$ cat config.mk
export PLATFORM = asap7
export DESIGN_NAME = gth_link_ctrl
export DESIGN_NICKNAME = d
export VERILOG_FILES = /design/src/rtl/gth_link_ctrl.sv
export SDC_FILE = /design/constraint.sdc
export NUM_CORES = 1
export LEC_CHECK = 0
export BUFFER_PORTS_ARGS = -buffer_cell BUFx2_ASAP7_75t_R
export CAP_MARGIN = 40
export CORE_MARGIN = 1
export CORE_UTILIZATION = 40
export CORNER = WC
export DETAILED_ROUTE_END_ITERATION = 8
export HOLD_SLACK_MARGIN = 5.0
export MAX_ROUTING_LAYER = M5
export PLACE_DENSITY = 0.59
export SYNTH_ARGS = -nofsm -noshare
export SYNTH_HDL_FRONTEND = slang
export SYNTH_SLANG_ARGS = --single-unit
$ cat constraint.sdc
# times in ps, capacitances in fF
create_clock -name clk -period 1860 [get_ports clk]
set_input_delay 279 -clock clk [delete_from_list [all_inputs] [get_ports clk]]
set_output_delay 279 -clock clk [all_outputs]
set_load 2 [all_outputs]
$ cat src/rtl/gth_link_ctrl.sv
// gth_link_ctrl: GTH TMDS serializer bring-up/supervision FSM with per-phase timeouts and retries.
// Optional GTH_UNDERFLOW_RELINK_EN: an underflow edge in RUN also forces a re-link.
module gth_link_ctrl #(
  parameter int RST_CYCLES     = 16,
  parameter int TIMEOUT_CYCLES = 1000000,
  parameter int SETTLE_CYCLES  = 64,
  parameter int MAX_RETRIES    = 3,
  parameter int SYNC_STAGES    = 2
) (
  input  logic        clk,
  input  logic        reset,
  input  logic        enable,
  input  logic [2:0]  gtpowergood,
  input  logic [2:0]  txpmaresetdone,
  input  logic [2:0]  txprgdivresetdone,
  input  logic        tx_done,
  input  logic        locked,
  input  logic        underflow,
  output logic        gt_resetn,
  output logic        video_en,
  output logic        link_up,
  output logic        fault,
  output logic [2:0]  state,
  output logic [3:0]  retry_cnt,
  output logic [15:0] underflow_cnt
);
  typedef enum logic [2:0] {
    S_IDLE, S_ASSERT_RST, S_WAIT_PWR, S_WAIT_DONE, S_SETTLE, S_RUN, S_FAULT
  } state_t;
  localparam int MAXA = RST_CYCLES > SETTLE_CYCLES ? RST_CYCLES : SETTLE_CYCLES;
  localparam int MAXC = MAXA > TIMEOUT_CYCLES ? MAXA : TIMEOUT_CYCLES;
  localparam int CW = $clog2(MAXC + 1);
  state_t state_q, state_d;
  logic [CW-1:0] cnt_q, cnt_d;
  logic [3:0] retry_q, retry_d, retry_inc;
  logic [15:0] uf_cnt_q, uf_cnt_d;
  logic [SYNC_STAGES-1:0][11:0] sync_q;
  logic [11:0] s;
  logic uf_q, good, done, ok, uf_edge, timeout;
  // Synchronizer is not reset: it only ever mirrors the asynchronous inputs.
  always_ff @(posedge clk) begin
    sync_q <= {sync_q[SYNC_STAGES-2:0],
               {underflow, locked, tx_done, txprgdivresetdone, txpmaresetdone, gtpowergood}};
    uf_q <= s[11];
  end
  assign s = sync_q[SYNC_STAGES-1];
  assign good = (&s[2:0]) & s[10];
  assign done = s[9] & (&s[8:3]);
  assign ok = good & done;
  assign uf_edge = s[11] & ~uf_q;
  assign timeout = cnt_q == CW'(TIMEOUT_CYCLES - 1);
  assign retry_inc = retry_q + 4'd1;
  always_comb begin
    state_d = state_q;
    retry_d = retry_q;
    cnt_d = cnt_q + CW'(1);
    case (state_q)
      S_IDLE:       state_d = enable ? S_ASSERT_RST : S_IDLE;
      S_ASSERT_RST: state_d = cnt_q == CW'(RST_CYCLES - 1) ? S_WAIT_PWR : S_ASSERT_RST;
      S_WAIT_PWR, S_WAIT_DONE: begin
        if (state_q == S_WAIT_PWR ? good : ok)
          state_d = state_q == S_WAIT_PWR ? S_WAIT_DONE : S_SETTLE;
        else if (timeout) begin
          retry_d = retry_inc;
          state_d = retry_inc == 4'(MAX_RETRIES) ? S_FAULT : S_ASSERT_RST;
        end
      end
      S_SETTLE: begin
        if (!ok) cnt_d = '0;
        else if (cnt_q == CW'(SETTLE_CYCLES - 1)) begin
          state_d = S_RUN;
          retry_d = '0;
        end
      end
      S_RUN: begin
`ifdef GTH_UNDERFLOW_RELINK_EN
        state_d = (!ok || uf_edge) ? S_ASSERT_RST : S_RUN;
`else
        state_d = !ok ? S_ASSERT_RST : S_RUN;
`endif
      end
      S_FAULT:      state_d = S_FAULT;
      default:      state_d = S_IDLE;
    endcase
    if (!enable) begin
      state_d = S_IDLE;
      retry_d = '0;
    end
    if (state_d != state_q) cnt_d = '0;
  end
  assign uf_cnt_d = (state_q == S_RUN && uf_edge && uf_cnt_q != 16'hFFFF) ? uf_cnt_q + 16'd1 : uf_cnt_q;
  always_ff @(posedge clk) begin
    if (reset) begin
      state_q  <= S_IDLE;
      cnt_q    <= '0;
      retry_q  <= '0;
      uf_cnt_q <= '0;
    end else begin
      state_q  <= state_d;
      cnt_q    <= cnt_d;
      retry_q  <= retry_d;
      uf_cnt_q <= uf_cnt_d;
    end
  end
  assign state = state_q;
  assign gt_resetn = state_q inside {S_WAIT_PWR, S_WAIT_DONE, S_SETTLE, S_RUN};
  assign video_en = state_q == S_RUN;
  assign link_up = state_q == S_RUN;
  assign fault = state_q == S_FAULT;
  assign retry_cnt = retry_q;
  assign underflow_cnt = uf_cnt_q;
endmodule

==> flow_metrics.tcl, run 1 <==
set metrics [dict create \
    status "finished, final reports clean" \
    hold_violations 0 \
    leading_cell_type_by_number_of_instances_after_synthesis "DFFHQNx1_ASAP7_75t_R" \
    critical_path.reg2reg.endpoint "cnt_q[19]" \
    rows 37 \
    max-vdd-ir-drop_mv 0.926 \
    worstSetupStartpointType "flip-flop" \
    clk-insertion-delay-late_ps 97 \
    timing.setup.tns_ps 0 \
    timing.critical_path.fanout_max 10 \
    fin_ws_ps 1144 \
    placeableCoreArea_sq_um 102 \
    grt_pass1_vias 2420 \
    diodes 0 \
    grt_remaining_overflow 0 \
    die_area_sq_um 152 \
    netlist_top_cells_count "DFFHQNx1_ASAP7_75t_R (68), INVx1_ASAP7_75t_R (43), NAND2x1_ASAP7_75t_R (21), OR3x1_ASAP7_75t_R (21), AND3x1_ASAP7_75t_R (18)" \
    route.vias.total 2508 \
    synth_ff_type "DFFHQNx1_ASAP7_75t_R" \
    seq_power_share_pct 51.9 \
    synth_compound_area_share_pct 9.19 \
    post_synth_num_cell_types 33 \
    synthesis.nets 321 \
    synth-seq-cells 68 \
    fin_worst_hold_slack_ps 53.9 \
    crit_slowest_cell "DFFHQNx1_ASAP7_75t_R" \
    slew_headroom_pct 40.5 \
    average_wire_per_standard_cell_microns 1.46 \
    initial_core_util_pct 41.5 \
    finish.net_count 363 \
    clock_power_share_pct 45.0 \
    multiInputGateArea_sq_um 19.8 \
    worst_ep_arrival_time_ps 437 \
    setup_viol 0 \
    min_to "s[6]" \
    worst_setup_hold_path_clk_slew_ps 59 \
    finalCritPeriodShare_pct 38.5 \
    area_growth_syn_to_layout_pct 15.4 \
    synth_comb_area_leader "simple AND/OR/NAND/NOR gates" \
    place.detailed.instances 411 \
    post_synth_xor_area_fraction_pct 4.90 \
    deepest_clock_path_buffer_count 2 \
    power_switching_mw 0.0144 \
    floorplan.die.width_microns 12.3 \
    footprint_of_the_flip_flops_and_latches_sq_um 19.8 \
    post_synth_and_or_nand_nor_area_fraction_pct 32.4 \
    final_cell_count_no_fill 427 \
    timing.final.max_slew_violations 0 \
    syn_inst 306 \
    port_buffers 41 \
    pwr_density_cell_mw_per_mm2 1360 \
    detail_route.iter0.violations 43 \
    dp_worst_setup_slack_ps 1161 \
    pin_count_of_the_biggest_net_entering_global_routing 21 \
    postLayoutCoreUtil_pct 47.9 \
    cts_buffers 9 \
    hpwlAfterDp_microns 472 \
    yosys.area_share.adder_pct 0 \
    cp-end-kind "output pin" \
    worstMarginPinSlew_ps 190 \
    reg2reg_setup_slack_ps 1148 \
    postSynthAreaPerCell_sq_um 0.139 \
    total_leakage_power_nw 665 \
    final_layout_size_suffix_gt1_share_pct 35.7 \
    wl_m3_microns 280 \
    die_height_microns 12.3 \
    ctsHtreeMaxLevel 3 \
    r2r-start "cnt_q[0]" \
    track_usage_pct 6.87 \
    synth_sequential_area_ratio_pct 46.6 \
    totalWireLength_microns 623 \
    final_period_minus_worst_setup_slack_ps 716 \
    grt_first_pass_wirelength_microns 1030 \
    io_pins 42 \
    cts_root_buffer "BUFx2_ASAP7_75t_R" \
    detailedRoute.firstPassIterationCount 3 \
    timing.critical_path.cells "INVx1 -> AND2x2 -> INVx1 -> NAND2x1 -> BUFx2" \
    synthTopCellsByArea "DFFHQNx1_ASAP7_75t_R (47%), INVx1_ASAP7_75t_R (4.4%), NAND2x1_ASAP7_75t_R (4.3%), OR3x1_ASAP7_75t_R (4.3%), AND3x1_ASAP7_75t_R (3.7%)" \
    async_reset_ff_share_pct 0 \
    fillers 517 \
    portion_of_synthesized_cell_area_occupied_by_the_leading_cell_type_pct 46.6 \
    ys.warnings.count 1 \
    required_time_reported_for_the_critical_path_endpoint_ps 1581 \
    fin_worst_skew_ps 9.30 \
    antenna_left 0 \
    slowest_delay_ps 143 \
    netSwitchingFraction_pct 21.7 \
    post_cts_resized 0 \
    post-route-drc-count 0 \
    routabilityCongestion 0.549 \
    rsz0062_at_grt "no" \
    power.share.combinational_pct 3.2 \
    routed.top_layer "M5" \
    achievable-frequency_ghz 1.40 \
    post-cts-setup-buffer-count 0 \
    drt-vias-per-instance 5.87 \
    clock_sinks 68 \
    hold_start "sync_q[6]" \
    worstHoldPathCells 1 \
    path_common_cell "INVx1_ASAP7_75t_R" \
    synth_area_sq_um 42.5 \
    cts_hold_repair.buffers 0 \
    hold_class "reg -> reg" \
    m2Wirelength_microns 282 \
    cts_tree "done" \
    synth_top_area_cell "DFFHQNx1_ASAP7_75t_R" \
    drv.max_cap_violation_count 0 \
    detailroute.wirelength.m4_microns 37 \
    internal_power_mw 0.0514 \
    timing.reg2reg.worst_path_depth 8 \
    path_class "reg -> out" \
]
[cell families after synthesis]
family          Yosys count
compound gates           32
xor+xnor                 13
simple gates            140
flops                    68
buf+inv                  53
[power by group through the flow]
| stage | logic [mW] | registers, mW | clock network [mW] |
|---|---|---|---|
| after floorplan | 0.00187 | 0.0358 | 0 |
| after global placement | 0.00212 | 0.0359 | 0 |
| after detailed placement | 0.00213 | 0.0359 | 0 |
| after CTS | 0.00214 | 0.0345 | 0.0304 |
| after global routing | 0.00222 | 0.0346 | 0.0316 |
| final | 0.00211 | 0.0345 | 0.0299 |
[worst max-delay path: cells and delay by family, from the launching register on]
| kind | cells | cell delay (ps) |
|---|---|---|
| buf+inv | 3 | 128 |
| flops | 1 | 143 |
| simple gates | 2 | 69 |
[how the worst max path moves through the flow]
stage | startpoint | to | slack, ps | cells past startpoint
6_report | state[1] | gt_resetn | 1144 | 5
3_5_place_dp | cnt_q[0] | cnt_q[14] | 1161 | 8
2_1_floorplan | cnt_q[0] | cnt_q[19] | 1197 | 9
3_3_place_gp | cnt_q[0] | cnt_q[10] | 1166 | 8
4_1_cts | state[1] | gt_resetn | 1135 | 5
5_1_grt | state[1] | gt_resetn | 1112 | 5
[layer usage]
layer	vias to the layer above	GRT usage, %
M2	1289	12.2
M3	89	9.62
M7	-	-
M5	0	1.90
M4	24	2.29
M6	0	-
M1	1106	-
[cell type report]
cell class | count | area share, %
sequential | 68 | 40.4
multi-input combinational | 185 | 40.3
timing repair buffer | 41 | 6.09
tap | 74 | 4.40
clock buffer | 13 | 3.95
inverter | 43 | 3.83
clock inverter | 3 | 1.07
[stage by stage]
stage / total power [mW] / area [sq um]
after floorplan: 0.0377 / 42.5
after global placement: 0.0380 / 46.6
after detailed placement: 0.0380 / 46.6
after CTS: 0.0670 / 49.1
after global routing: 0.0684 / 49.1
final: 0.0665 / 49.1
[cells in the final DEF, fill, tap and decap left out, types with 2 or more instances in the layout]
master,count
AND2x2_ASAP7_75t_R,10
AND2x4_ASAP7_75t_R,9
AND3x1_ASAP7_75t_R,18
AND3x2_ASAP7_75t_R,11
AND4x1_ASAP7_75t_R,3
AO21x1_ASAP7_75t_R,3
AO221x1_ASAP7_75t_R,2
AOI211x1_ASAP7_75t_R,2
BUFx10_ASAP7_75t_R,2
BUFx2_ASAP7_75t_R,50
BUFx24_ASAP7_75t_R,2
DFFHQNx1_ASAP7_75t_R,68
INVx1_ASAP7_75t_R,43
INVx5_ASAP7_75t_R,2
NAND2x1_ASAP7_75t_R,21
NOR2x1_ASAP7_75t_R,12
NOR3x1_ASAP7_75t_R,3
OA211x2_ASAP7_75t_R,4
OA21x2_ASAP7_75t_R,8
OAI21x1_ASAP7_75t_R,10
OR2x2_ASAP7_75t_R,10
OR3x1_ASAP7_75t_R,21
OR4x1_ASAP7_75t_R,11
OR5x1_ASAP7_75t_R,6
XNOR2x2_ASAP7_75t_R,6
XOR2x2_ASAP7_75t_R,7
[flip-flops by register name (all words and copies together), names as in the netlist]
signal,cells
cnt_q,20
retry_cnt,4
s,12
state,3
sync_q,12
uf_q,1
underflow_cnt,16
No activity file was read; power rests on OpenSTA's default activity.
==> inputs of run 2 (changes only) <==
==> constraint.sdc (replaced) <==
# times in ps, capacitances in fF
create_clock -name clk -period 725 [get_ports clk]
set_input_delay 108.75 -clock clk [delete_from_list [all_inputs] [get_ports clk]]
set_output_delay 108.75 -clock clk [all_outputs]
set_load 2 [all_outputs]
==> run 2 against run 1 <==
Effect of this change: clock skew is 1.1 ps higher; register-to-register slack worse by 1100 ps; largest power group unchanged; flip-flop and latch count stayed put; global-route usage is 0.43 points higher; wire length is 5.0% higher.
==> flow_metrics.tcl, run 2 (synthesis results as in run 1) <==
set metrics [dict create \
    pin_count_of_the_biggest_net_entering_global_routing 21 \
    final_period_minus_worst_setup_slack_ps 692 \
    place.detailed.instances 416 \
    m2Wirelength_microns 290 \
    clk-insertion-delay-late_ps 99 \
    post_cts_resized 0 \
    final_cell_count_no_fill 444 \
    timing.setup.tns_ps 0 \
    hpwlAfterDp_microns 481 \
    max_reg_flops 20 \
    route.vias.total 2637 \
    achievable-frequency_ghz 1.44 \
    layout_common_cells "DFFHQNx1_ASAP7_75t_R (68), BUFx2_ASAP7_75t_R (67), INVx1_ASAP7_75t_R (43)" \
    status "finished, final reports clean" \
    detailedRoute.firstPassIterationCount 3 \
    antenna_left 0 \
    finish.net_count 380 \
    timing.critical_path.fanout_max 20 \
    total_leakage_power_nw 680 \
    routabilityCongestion 0.551 \
    worst_ep_arrival_time_ps 788 \
    hold_class "in -> reg" \
    grt_remaining_overflow 0 \
    drt-vias-per-instance 5.94 \
    final_layout_size_suffix_gt1_share_pct 38.6 \
    detail_route.iter0.violations 48 \
    drv.max_cap_violation_count 0 \
    postLayoutCoreUtil_pct 48.8 \
    totalWireLength_microns 654 \
    wl_m3_microns 294 \
    die_area_sq_um 152 \
    cts_tree "done" \
    registers.top_by_ff_count "cnt_q" \
    diodes 0 \
    finalCritPeriodShare_pct 95.5 \
    clock_sinks 68 \
    setup_viol 0 \
    slew_headroom_pct 40.5 \
    placeableCoreArea_sq_um 102 \
    required_time_reported_for_the_critical_path_endpoint_ps 821 \
    floorplan.die.width_microns 12.3 \
    fin_worst_skew_ps 10.4 \
    grt_first_pass_wirelength_microns 1090 \
    io_pins 42 \
    post-route-drc-count 0 \
    worst_setup_hold_path_clk_slew_ps 58 \
    port_buffers 41 \
    cts_root_buffer "BUFx2_ASAP7_75t_R" \
    routed.top_layer "M5" \
    final_common_cell "DFFHQNx1_ASAP7_75t_R" \
    max-vdd-ir-drop_mv 1.23 \
    area_growth_syn_to_layout_pct 17.5 \
    cts_buffers 9 \
    hold_violations 0 \
    cp-end-kind "flip-flop" \
    timing.final.max_slew_violations 0 \
    rows 37 \
    track_usage_pct 7.31 \
    deepest_clock_path_buffer_count 2 \
    worstMarginPinSlew_ps 191 \
    grt_pass1_vias 2545 \
    rsz0062_at_grt "no" \
    path_class "reg -> reg" \
    initial_core_util_pct 41.5 \
    p_total_mw 0.167 \
    detailroute.wirelength.m4_microns 44 \
    worstSetupStartpointType "flip-flop" \
    average_wire_per_standard_cell_microns 1.47 \
    die_height_microns 12.3 \
    pwr_density_cell_mw_per_mm2 3340 \
    ctsHtreeMaxLevel 3 \
]
==> run 2: changes by cell type in the layout (fill, tap and decap cells not counted), sizes merged <==
cell	previous run	this run
BUF	54	70
INV	45	47
CKINVDC	1	0
==> run 2: routing by layer <==
metal / GRT usage [%] / up-vias
M2: 12.8 / 1378
M6: - / 0
M7: - / -
M4: 2.47 / 28
M5: 2.20 / 0
M1: - / 1140
M3: 10.2 / 91
==> run 2: what timing repair did <==
| item | 4_1_cts | 5_1_grt |
|---|---|---|
| hold endpoints to repair | 12 | 0 |
| hold buffers | 12 | 0 |
| setup buffers | 0 | 0 |
==> run 2: path summary, 6_finish.rpt <==
path / start / end / slack (ps) / cells past startpoint
worst min register to register: sync_q[0] / s[0] / 55 / 1
worst min-delay path: reset / underflow_cnt[5] / 22 / 2
worst max-delay path: cnt_q[1] / cnt_q[10] / 33 / 8
worst max register to register: cnt_q[1] / cnt_q[10] / 33 / 8
==> run 2: critical path, stage by stage (launching register included) <==
cell and delay (ps):
DFFHQNx1_ASAP7_75t_R 109, OR4x2_ASAP7_75t_R 89, OR3x1_ASAP7_75t_R 84, OR5x1_ASAP7_75t_R 79, OA211x2_ASAP7_75t_R 61, OA211x2_ASAP7_75t_R 58, AO221x1_ASAP7_75t_R 49, OA221x2_ASAP7_75t_R 103
AND2x4_ASAP7_75t_R 54
==> run 2: power breakdown <==
| group | total (mW) | switching (mW) | internal (mW) |
|---|---|---|---|
| logic | 0.00597 | 0.00279 | 0.00272 |
| clock network | 0.0731 | 0.0342 | 0.0388 |
| registers | 0.0881 | 0.000708 | 0.0872 |
==> run 2: area by class of cell <==
type,count,area [sq um]
timing repair buffer,58,4.23
sequential,68,19.8
inverter,43,1.88
clock inverter,4,0.394
fill,534,52.5
tap,74,2.16
clock buffer,12,1.74
multi-input combinational,185,19.8
==> run 2: per-stage QoR <==
stage | instance area, sq um | worst slack, ps | hold WS [ps]
after global placement | 47.0 | 47.7 | 63.0
after CTS | 50.0 | 34.4 | 17.8
after global routing | 50.0 | 19.0 | 12.2
final | 50.0 | 33.0 | 21.9
after floorplan | 42.5 | 61.6 | 62.6
after detailed placement | 47.0 | 45.5 | 63.0
==> inputs of run 3 (changes only) <==
--- a/config.mk
+++ b/config.mk
@@ -6,7 +6,7 @@
 export NUM_CORES = 1
 export LEC_CHECK = 0
 export BUFFER_PORTS_ARGS = -buffer_cell BUFx2_ASAP7_75t_R
-export CAP_MARGIN = 40
+export CAP_MARGIN = 20
 export CORE_MARGIN = 1
 export CORE_UTILIZATION = 40
 export CORNER = WC
==> constraint.sdc (replaced) <==
# times in ps, capacitances in fF
create_clock -name clk -period 725 [get_ports clk]
set_input_delay 181.25 -clock clk [delete_from_list [all_inputs] [get_ports clk]]
set_output_delay 181.25 -clock clk [all_outputs]
set_load 2 [all_outputs]
==> run 3 against run 2 <==
Effect of this change: sequential share of layout area grew 0.081 points; die area is the same; critical path depth is the same; via count shrank 1.3%; setup slack lost 5.3 ps; register-to-register slack lost 5 ps; clock power grew 12%; flip-flop and latch count is the same; non-clock buffer count shrank 11; sequential power is essentially flat; critical path type unchanged; critical endpoint is now cnt_q[17]; largest power group unchanged.
==> flow_metrics.tcl, run 3 (synthesis results as in run 1) <==
set metrics [dict create \
    track_usage_pct 7.31 \
    cts_hold_repair.buffers 0 \
    detailedRoute.firstPassIterationCount 3 \
    detail_route.iter0.violations 49 \
    worst_setup_hold_path_clk_slew_ps 61 \
    registers.top_by_ff_count "cnt_q" \
    setup_viol 0 \
    clock_sinks 68 \
    hold_class "reg -> reg" \
    path_class "reg -> reg" \
    routabilityCongestion 0.555 \
    max-vdd-ir-drop_mv 1.48 \
    detailroute.wirelength.m4_microns 37 \
    post_cts_resized 0 \
    drt-vias-per-instance 6.01 \
    max_reg_flops 20 \
    seq_power_share_pct 50.3 \
    post-route-drc-count 0 \
    final_period_minus_worst_setup_slack_ps 697 \
    power_switching_mw 0.0395 \
    timing.setup.tns_ps 0 \
    worstMarginPinSlew_ps 143 \
    internal_power_mw 0.135 \
    final_layout_size_suffix_gt1_share_pct 36.8 \
    pwr_density_cell_mw_per_mm2 3510 \
    required_time_reported_for_the_critical_path_endpoint_ps 824 \
    slew_headroom_pct 55.3 \
    slowest_delay_ps 109 \
    status "finished, final reports clean" \
    total_leakage_power_nw 676 \
    area_growth_syn_to_layout_pct 17.3 \
    cts_root_buffer "BUFx2_ASAP7_75t_R" \
    fin_worst_skew_ps 10.1 \
    drv.max_cap_violation_count 0 \
    timing.critical_path.cells "OR4x2 -> OR3x1 -> OR5x1 -> OA211x2 -> OA211x2 -> AO221x1 -> OA221x2 -> AND2x4" \
    totalWireLength_microns 654 \
    finalCritPeriodShare_pct 96.2 \
    cts_tree "done" \
    floorplan.die.width_microns 12.3 \
    io_pins 42 \
    grt_remaining_overflow 0 \
    place.detailed.instances 417 \
    layout_common_cells "DFFHQNx1_ASAP7_75t_R (68), BUFx2_ASAP7_75t_R (56), INVx1_ASAP7_75t_R (43)" \
    grt_pass1_vias 2511 \
    final_cell_count_no_fill 433 \
    cts_buffers 9 \
    achievable-frequency_ghz 1.43 \
    pin_count_of_the_biggest_net_entering_global_routing 21 \
    post-cts-setup-buffer-count 0 \
    rows 37 \
    netSwitchingFraction_pct 22.5 \
    deepest_clock_path_buffer_count 2 \
    clk-insertion-delay-late_ps 101 \
    hpwlAfterDp_microns 485 \
    grt_first_pass_wirelength_microns 1100 \
    power.share.combinational_pct 3.0 \
    die_area_sq_um 152 \
    fillers 523 \
    antenna_left 0 \
    average_wire_per_standard_cell_microns 1.51 \
    clock_power_share_pct 46.7 \
    m2Wirelength_microns 289 \
    worst_ep_arrival_time_ps 796 \
    diodes 0 \
    cp-end-kind "flip-flop" \
    rsz0062_at_grt "no" \
    placeableCoreArea_sq_um 102 \
    hold_violations 0 \
    crit_slowest_cell "DFFHQNx1_ASAP7_75t_R" \
    worstSetupStartpointType "flip-flop" \
    route.vias.total 2604 \
    die_height_microns 12.3 \
    path_common_cell "OA211x2_ASAP7_75t_R" \
    final_common_cell "DFFHQNx1_ASAP7_75t_R" \
    finish.net_count 369 \
    timing.final.max_slew_violations 0 \
    ctsHtreeMaxLevel 3 \
    port_buffers 41 \
    initial_core_util_pct 41.5 \
    timing.critical_path.fanout_max 20 \
    wl_m3_microns 297 \
]
run 3: cell count changes in the layout (fill, tap and decap cells not counted), sizes merged:
cell / before / now
BUF: 70 / 59
CKINVDC: 0 / 2
INV: 47 / 45
run 3: path summary, 6_finish.rpt:
check	start	end	depth (start not counted)	slack, ps
worst max-delay path	cnt_q[1]	cnt_q[17]	8	28
worst min-delay path	sync_q[4]	s[4]	1	56
worst max register to register	cnt_q[1]	cnt_q[17]	8	28
worst min register to register	sync_q[4]	s[4]	1	56
run 3: power groups by stage:
stage                     Clock [mW]  Sequential (mW)  Combinational [mW]
after floorplan                    0           0.0916             0.00418
after global placement             0           0.0916             0.00521
after detailed placement           0           0.0916             0.00524
after CTS                     0.0830           0.0881             0.00524
after global routing          0.0859           0.0883             0.00550
final                         0.0819           0.0881             0.00521
run 3: worst max-delay path: cells and delay by family, from the launching register on:
kind               cells  cell delay (ps)
and+or+nand+nor        4              308
DFF                    1              109
AOI/OAI and AO/OA      4              270
run 3: layout make-up:
cell class,count,area (sq um),area share [%]
clock buffers,12,1.97,3.95
clock inverters,4,0.860,1.72
inverters,43,1.88,3.77
multi-input cells,185,19.8,39.6
flip-flops and latches,68,19.8,39.8
well taps,74,2.16,4.33
repair buffers,47,3.43,6.87
run 3: stage by stage:
| step | hold WS [ps] | utilization [%] | area [sq um] | power, mW | worst slack, ps |
|---|---|---|---|---|---|
| 6_report | 56.2 | 48.7 | 49.9 | 0.175 | 27.7 |
| 5_1_grt | 58.3 | 48.7 | 49.9 | 0.180 | 14.7 |
| 4_1_cts | 55.7 | 48.7 | 49.9 | 0.176 | 28.7 |
| 3_5_place_dp | 63.0 | 45.9 | 47.0 | 0.0969 | 40.7 |
| 3_3_place_gp | 62.9 | 45.9 | 47.0 | 0.0969 | 47.3 |
| 2_1_floorplan | 62.6 | - | 42.5 | 0.0957 | 61.6 |
run 3: per-layer routing:
layer	vias up	GRT usage, %	part of all wire (%)
M7	-	-	0
M6	0	-	0
M5	0	2.75	4.4
M4	33	1.73	5.7
M3	94	10.1	45
M2	1359	13.0	44
M1	1118	-	-
